### src/rtl/ram_dma_if.sv
// RAM port bundle between the block-copy engine (master) and a single-port
// synchronous RAM (slave). Handshake: a request exists only in a cycle with
// mem_cs=1. mem_write=1 writes mem_wdata to mem_addr at that edge;
// mem_write=0 reads, and mem_rdata holds the word in the following cycle.
// There is no back-pressure; the RAM accepts every request.
interface ram_dma_if #(
  parameter int A = 10,
  parameter int D = 8
);
  logic         mem_cs;
  logic         mem_write;
  logic [A-1:0] mem_addr;
  logic [D-1:0] mem_wdata;
  logic [D-1:0] mem_rdata;

  modport master (
    output mem_cs,
    output mem_write,
    output mem_addr,
    output mem_wdata,
    input  mem_rdata
  );

  modport slave (
    input  mem_cs,
    input  mem_write,
    input  mem_addr,
    input  mem_wdata,
    output mem_rdata
  );
endinterface

### src/rtl/ram_dma.sv
// ram_dma: copies len words from src_addr to dst_addr inside one RAM,
// one read then one write per word (2 cycles/word), addresses modulo 2^A.
// Optional feature macro RAM_DMA_FILL_EN: adds fill/fill_value ports and a
// FILL state that writes a constant at 1 cycle/word without reading.
// dbg_state_o exposes the FSM state for observation.
module ram_dma #(
  parameter int A = 10,
  parameter int D = 8
) (
  input  logic         clk,
  input  logic         reset_n,
  input  logic         start,
  input  logic [A-1:0] src_addr,
  input  logic [A-1:0] dst_addr,
  input  logic [A:0]   len,
`ifdef RAM_DMA_FILL_EN
  input  logic         fill,
  input  logic [D-1:0] fill_value,
`endif
  output logic         busy,
  output logic         done,
  output logic [2:0]   dbg_state_o,
  ram_dma_if.master    bus
);

  typedef enum logic [2:0] {
`ifdef RAM_DMA_FILL_EN
    S_FILL = 3'd4,
`endif
    S_IDLE = 3'd0,
    S_RD   = 3'd1,
    S_WR   = 3'd2,
    S_DONE = 3'd3
  } state_t;

  state_t       state_q, state_d;
  logic [A-1:0] src_q, src_d;
  logic [A-1:0] dst_q, dst_d;
  logic [A:0]   len_q, len_d;
  logic [A:0]   i_q, i_d;
  logic [A:0]   i_inc;
  logic         busy_q, busy_d;
  logic         done_q, done_d;
  logic         cs_q, cs_d;
  logic         write_q, write_d;
  logic [A-1:0] addr_q, addr_d;
`ifdef RAM_DMA_FILL_EN
  logic         fill_q, fill_d;
  logic [D-1:0] fv_q, fv_d;
`endif

  // State and registered RAM-port/status outputs; reset aborts any transfer.
  always_ff @(posedge clk or negedge reset_n) begin
    if (!reset_n) begin
      state_q <= S_IDLE;
      src_q   <= '0;
      dst_q   <= '0;
      len_q   <= '0;
      i_q     <= '0;
      busy_q  <= 1'b0;
      done_q  <= 1'b0;
      cs_q    <= 1'b0;
      write_q <= 1'b0;
      addr_q  <= '0;
`ifdef RAM_DMA_FILL_EN
      fill_q  <= 1'b0;
      fv_q    <= '0;
`endif
    end else begin
      state_q <= state_d;
      src_q   <= src_d;
      dst_q   <= dst_d;
      len_q   <= len_d;
      i_q     <= i_d;
      busy_q  <= busy_d;
      done_q  <= done_d;
      cs_q    <= cs_d;
      write_q <= write_d;
      addr_q  <= addr_d;
`ifdef RAM_DMA_FILL_EN
      fill_q  <= fill_d;
      fv_q    <= fv_d;
`endif
    end
  end

  // Next-state logic: each state schedules the RAM request for the next cycle.
  always_comb begin
    state_d = state_q;
    src_d   = src_q;
    dst_d   = dst_q;
    len_d   = len_q;
    i_d     = i_q;
    busy_d  = busy_q;
    done_d  = 1'b0;
    cs_d    = cs_q;
    write_d = write_q;
    addr_d  = addr_q;
`ifdef RAM_DMA_FILL_EN
    fill_d  = fill_q;
    fv_d    = fv_q;
`endif
    i_inc   = i_q + 1'b1;

    case (state_q)
      S_IDLE: begin
        if (start) begin
          if (len != '0) begin
            src_d  = src_addr;
            dst_d  = dst_addr;
            len_d  = len;
            i_d    = '0;
            busy_d = 1'b1;
            cs_d   = 1'b1;
`ifdef RAM_DMA_FILL_EN
            fill_d = fill;
            fv_d   = fill_value;
            if (fill) begin
              write_d = 1'b1;
              addr_d  = dst_addr;
              state_d = S_FILL;
            end else
`endif
            begin
              write_d = 1'b0;
              addr_d  = src_addr;
              state_d = S_RD;
            end
          end else begin
            // Zero-length request: acknowledge without touching the RAM.
            done_d  = 1'b1;
            state_d = S_DONE;
          end
        end
      end
      S_RD: begin
        cs_d    = 1'b1;
        write_d = 1'b1;
        addr_d  = dst_q + i_q[A-1:0];
        state_d = S_WR;
      end
      S_WR: begin
        i_d = i_inc;
        if (i_inc < len_q) begin
          cs_d    = 1'b1;
          write_d = 1'b0;
          addr_d  = src_q + i_inc[A-1:0];
          state_d = S_RD;
        end else begin
          cs_d    = 1'b0;
          write_d = 1'b0;
          busy_d  = 1'b0;
          done_d  = 1'b1;
          state_d = S_DONE;
        end
      end
`ifdef RAM_DMA_FILL_EN
      S_FILL: begin
        i_d = i_inc;
        if (i_inc < len_q) begin
          addr_d = dst_q + i_inc[A-1:0];
        end else begin
          cs_d    = 1'b0;
          write_d = 1'b0;
          busy_d  = 1'b0;
          done_d  = 1'b1;
          state_d = S_DONE;
        end
      end
`endif
      S_DONE: begin
        state_d = S_IDLE;
      end
      default: begin
        state_d = S_IDLE;
      end
    endcase
  end

  assign busy          = busy_q;
  assign done          = done_q;
  assign dbg_state_o   = state_q;
  assign bus.mem_cs    = cs_q;
  assign bus.mem_write = write_q;
  assign bus.mem_addr  = addr_q;

  // Write data forwards the word read in the previous cycle (or the fill value).
`ifdef RAM_DMA_FILL_EN
  assign bus.mem_wdata = (cs_q & write_q) ? (fill_q ? fv_q : bus.mem_rdata) : '0;
`else
  assign bus.mem_wdata = (cs_q & write_q) ? bus.mem_rdata : '0;
`endif

endmodule

### src/flat_wrapper.sv
// flat-port wrapper written by rule: the top's interface ports become plain ports
module ram_dma_flat 
#(
  parameter int A = 10,
  parameter int D = 8
)
  (clk, reset_n, start, src_addr, dst_addr, len, busy, done, dbg_state_o, bus_mem_cs, bus_mem_write, bus_mem_addr, bus_mem_wdata, bus_mem_rdata);
  ram_dma_if #(.A(A), .D(D)) bus_i ();
  input  logic clk;
  input  logic reset_n;
  input  logic start;
  input  logic [A-1:0] src_addr;
  input  logic [A-1:0] dst_addr;
  input  logic [A:0] len;
  output logic busy;
  output logic done;
  output logic [2:0] dbg_state_o;
  output wire logic [$bits(bus_i.mem_cs)-1:0] bus_mem_cs;
  output wire logic [$bits(bus_i.mem_write)-1:0] bus_mem_write;
  output wire logic [$bits(bus_i.mem_addr)-1:0] bus_mem_addr;
  output wire logic [$bits(bus_i.mem_wdata)-1:0] bus_mem_wdata;
  input wire logic [$bits(bus_i.mem_rdata)-1:0] bus_mem_rdata;
  assign bus_mem_cs = bus_i.mem_cs;
  assign bus_mem_write = bus_i.mem_write;
  assign bus_mem_addr = bus_i.mem_addr;
  assign bus_mem_wdata = bus_i.mem_wdata;
  assign bus_i.mem_rdata = bus_mem_rdata;
  ram_dma #(.A(A), .D(D)) u_core (.clk(clk), .reset_n(reset_n), .start(start), .src_addr(src_addr), .dst_addr(dst_addr), .len(len), .busy(busy), .done(done), .dbg_state_o(dbg_state_o), .bus(bus_i));
endmodule
### config.mk
export PLATFORM = ihp-sg13g2
export DESIGN_NAME = ram_dma_flat
export DESIGN_NICKNAME = d
export VERILOG_FILES = /design/src/rtl/ram_dma_if.sv /design/src/rtl/ram_dma.sv /design/src/flat_wrapper.sv
export SDC_FILE = /design/constraint.sdc
export NUM_CORES = 1
export LEC_CHECK = 0
export BUFFER_PORTS_ARGS = -buffer_cell sg13g2_buf_4
export CORE_MARGIN = 20
export CORE_UTILIZATION = 50
export DETAILED_ROUTE_END_ITERATION = 16
export PLACE_DENSITY = 0.72
export SYNTH_ARGS = -nofsm -noshare
export SYNTH_HDL_FRONTEND = slang
export SYNTH_SLANG_ARGS = --single-unit
### constraint.sdc
create_clock -name clk -period 4.2 [get_ports clk]
set_clock_uncertainty 0.1 [all_clocks]
set_input_delay 0.84 -clock clk [delete_from_list [all_inputs] [get_ports clk]]
set_output_delay 0.84 -clock clk [all_outputs]
set_load 0.01 [all_outputs]
==> flow_summary.html <==
<table>
<tr><th>Metric</th><th>Value</th></tr>
<tr><th colspan="2">Synth</th></tr>
<tr><td>Warnings, synthesis</td><td>1</td></tr>
<tr><td>Compound-cell area share of the yosys netlist</td><td>0.161</td></tr>
<tr><td>Sequential cell area fraction in the yosys report</td><td>0.375</td></tr>
<tr><td>Commonest cells in the synthesized netlist</td><td>58 x sg13g2_dfrbpq_1, 52 x sg13g2_o21ai_1, 46 x sg13g2_nand2_1, 45 x sg13g2_mux2_1, 38 x sg13g2_a21oi_1</td></tr>
<tr><td>Mux contribution to synthesized area</td><td>0.108</td></tr>
<tr><td>Most used flip-flop cell after synthesis</td><td>sg13g2_dfrbpq_1</td></tr>
<tr><td>Synthesized instance count</td><td>between 500 and 600</td></tr>
<tr><td>Syn nets</td><td>around 550</td></tr>
<tr><td>Flops &amp; latches, synth</td><td>just under 60</td></tr>
<tr><td>Combinational family with the most area after synthesis</td><td>simple AND/OR/NAND/NOR gates</td></tr>
<tr><td>Area share of the leading cell type in the synthesized netlist</td><td>0.375</td></tr>
<tr><td>Dominant cell type by area after synthesis</td><td>sg13g2_dfrbpq_1</td></tr>
<tr><td>Synthesized area per cell</td><td>~15 sq um</td></tr>
<tr><td>Largest cells by area after synthesis</td><td>sg13g2_dfrbpq_1 37%, sg13g2_mux2_1 11%, sg13g2_xnor2_1 6.7%</td></tr>
<tr><td>Synthesized area</td><td>7590 sq um</td></tr>
<tr><td>Cell with the most instances after synthesis</td><td>sg13g2_dfrbpq_1</td></tr>
<tr><td>Netlist cell types</td><td>32</td></tr>
<tr><td>Post-synthesis simple-gate area fraction</td><td>0.208</td></tr>
<tr><td>Xor/xnor cell area share of the yosys netlist</td><td>0.0785</td></tr>
<tr><th colspan="2">Detailed routing</th></tr>
<tr><td>Detailed-router iteration count before antenna repair</td><td>4</td></tr>
<tr><td>Routed wire per std cell</td><td>roughly 25 microns</td></tr>
<tr><td>Vias</td><td>roughly 3.7k</td></tr>
<tr><td>ANT nets after route</td><td>0</td></tr>
<tr><td>Wire length on Metal4</td><td>between 500 and 600 microns</td></tr>
<tr><td>Iter 0 DRT Violations</td><td>~230</td></tr>
<tr><td>Total routed wire length on the Metal2 layer</td><td>7900 microns</td></tr>
<tr><td>WL Metal3</td><td>6330 microns</td></tr>
<tr><td>Number of vias per cell after detailed routing</td><td>6.26</td></tr>
<tr><td>Routed wire length</td><td>roughly 15000 microns</td></tr>
<tr><td>Remaining DRCs</td><td>0</td></tr>
<tr><th colspan="2">Final layout</th></tr>
<tr><td>Post-layout net count</td><td>approximately 630</td></tr>
<tr><td>Count of fill cells added during filler insertion</td><td>~730</td></tr>
<tr><td>Fraction of final layout cells sized beyond drive strength 1</td><td>0.146</td></tr>
<tr><td>Area added between synthesis and finish</td><td>16.5%</td></tr>
<tr><td>Number of antenna diodes</td><td>0</td></tr>
<tr><td>Number of standard cells in the layout, taps in and fillers out</td><td>between 500 and 600</td></tr>
<tr><th colspan="2">GRT</th></tr>
<tr><td>Number of global-route vias before repair</td><td>around 3.7k</td></tr>
<tr><td>Global Route Usage Sum</td><td>0.0773</td></tr>
<tr><td>Number of antenna violations at the first check in global routing</td><td>0</td></tr>
<tr><td>Largest net degree at the start of global routing</td><td>17</td></tr>
<tr><td>Remaining Overflow, GRT</td><td>0</td></tr>
<tr><td>First-pass GRT wire length</td><td>between 20000 and 25000 microns</td></tr>
<tr><th colspan="2">Die</th></tr>
<tr><td>Starting density of the core</td><td>0.527</td></tr>
<tr><td>Number of placement rows</td><td>31</td></tr>
<tr><td>I/O pin cnt</td><td>67</td></tr>
<tr><td>Die outline area</td><td>26600 sq um</td></tr>
<tr><td>Core area</td><td>around 14000 sq um</td></tr>
<tr><td>Die Width</td><td>between 150 and 200 microns</td></tr>
<tr><td>Die span in y</td><td>about 160 microns</td></tr>
<tr><td>Tap cell count</td><td>0</td></tr>
<tr><th colspan="2">Pwr</th></tr>
<tr><td>Largest vdd supply drop</td><td>between 6 and 7 mV</td></tr>
<tr><td>Power per Cell Area</td><td>roughly 310 nW/um^2</td></tr>
<tr><td>Static Leakage</td><td>slightly above 400 nW</td></tr>
<tr><th colspan="2">Critical path</th></tr>
<tr><td>Buffer and inverter count on the worst path</td><td>1</td></tr>
<tr><td>Critical setup path kind</td><td>flop to flop</td></tr>
<tr><td>Highest net fanout along the worst path</td><td>8</td></tr>
<tr><td>Worst r2r src</td><td>u_core.i_q[2]</td></tr>
<tr><td>Critical Path, Cell by Cell</td><td>and3_2 -&gt; nand4_1 -&gt; nor2_2 -&gt; xnor2_1 -&gt; o21ai_1 -&gt; a221oi_1 -&gt; or4_1 -&gt; a21oi_1 -&gt; or3_1 -&gt; buf_1 -&gt; mux2_1</td></tr>
<tr><td>End point of the critical path</td><td>u_core.bus.mem_addr[0]</td></tr>
<tr><td>First element of the critical path</td><td>u_core.i_q[2]</td></tr>
<tr><td>Slowest cell on the critical path</td><td>sg13g2_nand4_1</td></tr>
<tr><td>Reg-to-reg slack, setup</td><td>~1.5 ns</td></tr>
<tr><td>Length in cells of the worst reg-to-reg path</td><td>11</td></tr>
<tr><td>Data arrival time of the critical path</td><td>2.79 ns</td></tr>
<tr><td>Required time of the critical path</td><td>4.31 ns</td></tr>
<tr><td>Cell count along the critical path</td><td>11</td></tr>
<tr><td>Worst stage delay on the critical path</td><td>approximately 0.39 ns</td></tr>
<tr><td>Cell class contributing the biggest share of worst-path delay</td><td>simple AND/OR/NAND/NOR gates</td></tr>
<tr><td>CP startpoint kind</td><td>flop</td></tr>
<tr><td>Endpoint of the most critical register-to-register path</td><td>u_core.bus.mem_addr[0]</td></tr>
<tr><td>Type of element capturing the critical path</td><td>flop</td></tr>
<tr><th colspan="2">Status</th></tr>
<tr><td>Violated checks</td><td>fanout limit</td></tr>
<tr><td>Run status</td><td>finished with violations</td></tr>
<tr><th colspan="2">Clock tree</th></tr>
<tr><td>Insertion delay to the later sink of the worst-skew pair</td><td>roughly 0.33 ns</td></tr>
<tr><td>TritonCTS buffer count</td><td>17</td></tr>
<tr><td>Clock tree from TritonCTS</td><td>done</td></tr>
<tr><td>H-Tree Depth</td><td>4</td></tr>
<tr><td>Post_cts resized</td><td>0</td></tr>
<tr><td>Number of clock sinks seen by CTS</td><td>58</td></tr>
<tr><td>CTS max path bufs</td><td>2</td></tr>
<tr><td>Buffer type at the clock tree root</td><td>sg13g2_buf_4</td></tr>
<tr><td>Clock slew at reported path FFs</td><td>0.03 ns</td></tr>
<tr><td>Post-CTS setup repair buffer count</td><td>0</td></tr>
<tr><td>Post-CTS Hold Fix Bufs</td><td>0</td></tr>
<tr><th colspan="2">Timing</th></tr>
<tr><td>Final number of max-transition violations</td><td>0</td></tr>
<tr><td>Number of endpoints with negative hold slack in the final report</td><td>0</td></tr>
<tr><td>Max-fanout violation count</td><td>1</td></tr>
<tr><td>Crit share post-route</td><td>0.637</td></tr>
<tr><td>Post-layout min period</td><td>about 2.7 ns</td></tr>
<tr><td>Finish-stage setup viols</td><td>0</td></tr>
<tr><td>Remaining max-slew budget at the tightest pin</td><td>0.828</td></tr>
<tr><td>TNS Setup</td><td>0 ns</td></tr>
<tr><td>Actual transition at the worst max-transition pin</td><td>~0.43 ns</td></tr>
<tr><td>Upper clock frequency limit</td><td>between 300 and 400 MHz</td></tr>
<tr><td>Setup repair after global routing missed its margin</td><td>false</td></tr>
<tr><th colspan="2">Min path</th></tr>
<tr><td>Hold/Removal Path Class</td><td>flop to flop</td></tr>
<tr><td>Depth of the worst hold-timing path</td><td>2</td></tr>
<tr><th colspan="2">Placed design</th></tr>
<tr><td>Number of I/O port buffers</td><td>65</td></tr>
<tr><td>Post-DP HPWL</td><td>11800 microns</td></tr>
<tr><td>Placed cell count</td><td>573</td></tr>
<tr><td>Gp weighted congestion</td><td>slightly above 0.5</td></tr>
<tr><th colspan="2">Run</th></tr>
<tr><td>Max-cap violation count</td><td>0</td></tr>
</table>
-- flip-flops by register name (all words and copies together) (netlist names) --
| name | flops |
|---|---|
| u_core.i_q | 11 |
| u_core.len_q | 11 |
| u_core.bus.mem_addr | 10 |
| u_core.dst_q | 10 |
| u_core.src_q | 10 |
| u_core.dbg_state_o | 2 |
| u_core.bus.mem_cs | 1 |
| u_core.bus.mem_write | 1 |
| u_core.busy | 1 |
| u_core.done | 1 |
-- final cells by class --
cell class / instances / area [sq um] / share of cell area
multi-input cells: 387 / 4210 / 0.476
inverters: 20 / 109 / 0.0123
clock inverters: 6 / 32.7 / 0.00370
tie cells: 1 / 7.26 / 0.000821
repair buffers: 107 / 1250 / 0.141
clock buffers: 17 / 392 / 0.0444
flip-flops and latches: 58 / 2840 / 0.322
-- where the power goes --
| part | switching (W) | total (W) | internal, W |
|---|---|---|---|
| Sequential | 0.000161 | 0.00122 | 0.00106 |
| Combinational | 0.000519 | 0.00108 | 0.000565 |
| Clock | 0.000172 | 0.000463 | 0.000291 |
| Total | 0.000851 | 0.00277 | 0.00192 |
-- worst min path at each step --
stage	start	endpoint	slack [ns]
2_1_floorplan	u_core.busy	u_core.busy	0.20
5_1_grt	u_core.bus.mem_addr[1]	u_core.bus.mem_addr[1]	0.23
3_5_place_dp	u_core.busy	u_core.busy	0.20
3_3_place_gp	u_core.dbg_state_o[1]	u_core.bus.mem_write	0.21
6_report	u_core.busy	u_core.busy	0.21
4_1_cts	u_core.busy	u_core.busy	0.22
-- worst min-delay path, delay by kind of cell, from the launching register on --
kind	cells	cell delay [ns]
buffers and inverters	1	0.04
AO/OA/AOI/OAI	1	0.06
flip-flops	1	0.18
-- logic make-up (layout without fill, tap and decap cells) --
logic type,count (synthesis),in the layout
multiplexers,45,45
XOR/XNOR,41,41
AO/OA/AOI/OAI,122,122
AND/OR/NAND/NOR,179,179
flip-flops,58,58
other,1,1
buffers and inverters,66,150
-- per-layer routing --
layer | global-route usage | vias up | share of wire
Metal1 | - | 1976 | -
Metal2 | 0.199 | 1681 | 0.53
Metal3 | 0.120 | 68 | 0.43
Metal4 | 0 | 3 | 0.036
Metal5 | 0 | - | 0.0027
-- cells in the final DEF (no fill, tap or decap), types with 12 or more instances in the layout --
cell,instances
sg13g2_a21oi_1,38
sg13g2_and2_1,19
sg13g2_nor3_1,12
sg13g2_nand2_1,46
sg13g2_xnor2_1,35
sg13g2_a21o_1,14
sg13g2_mux2_1,45
sg13g2_buf_1,42
sg13g2_nand3_1,25
sg13g2_o21ai_1,52
sg13g2_buf_8,16
sg13g2_nor2_1,26
sg13g2_dfrbpq_1,58
sg13g2_nand2b_1,12
sg13g2_buf_4,66
sg13g2_inv_1,26
-- metrics by stage --
step	cell area [sq um]	setup WS [ns]	hold WS (ns)	power, W	utilization
6_report	8840	1.52	0.211	0.00277	0.614
5_1_grt	8840	1.30	0.229	0.00294	0.614
4_1_cts	8840	1.52	0.218	0.00278	0.614
3_5_place_dp	8410	1.46	0.203	0.00231	0.584
3_3_place_gp	8410	1.47	0.210	0.00228	0.584
2_1_floorplan	7590	2.04	0.202	0.00201	-
No activity file was read; power rests on OpenSTA's default activity.
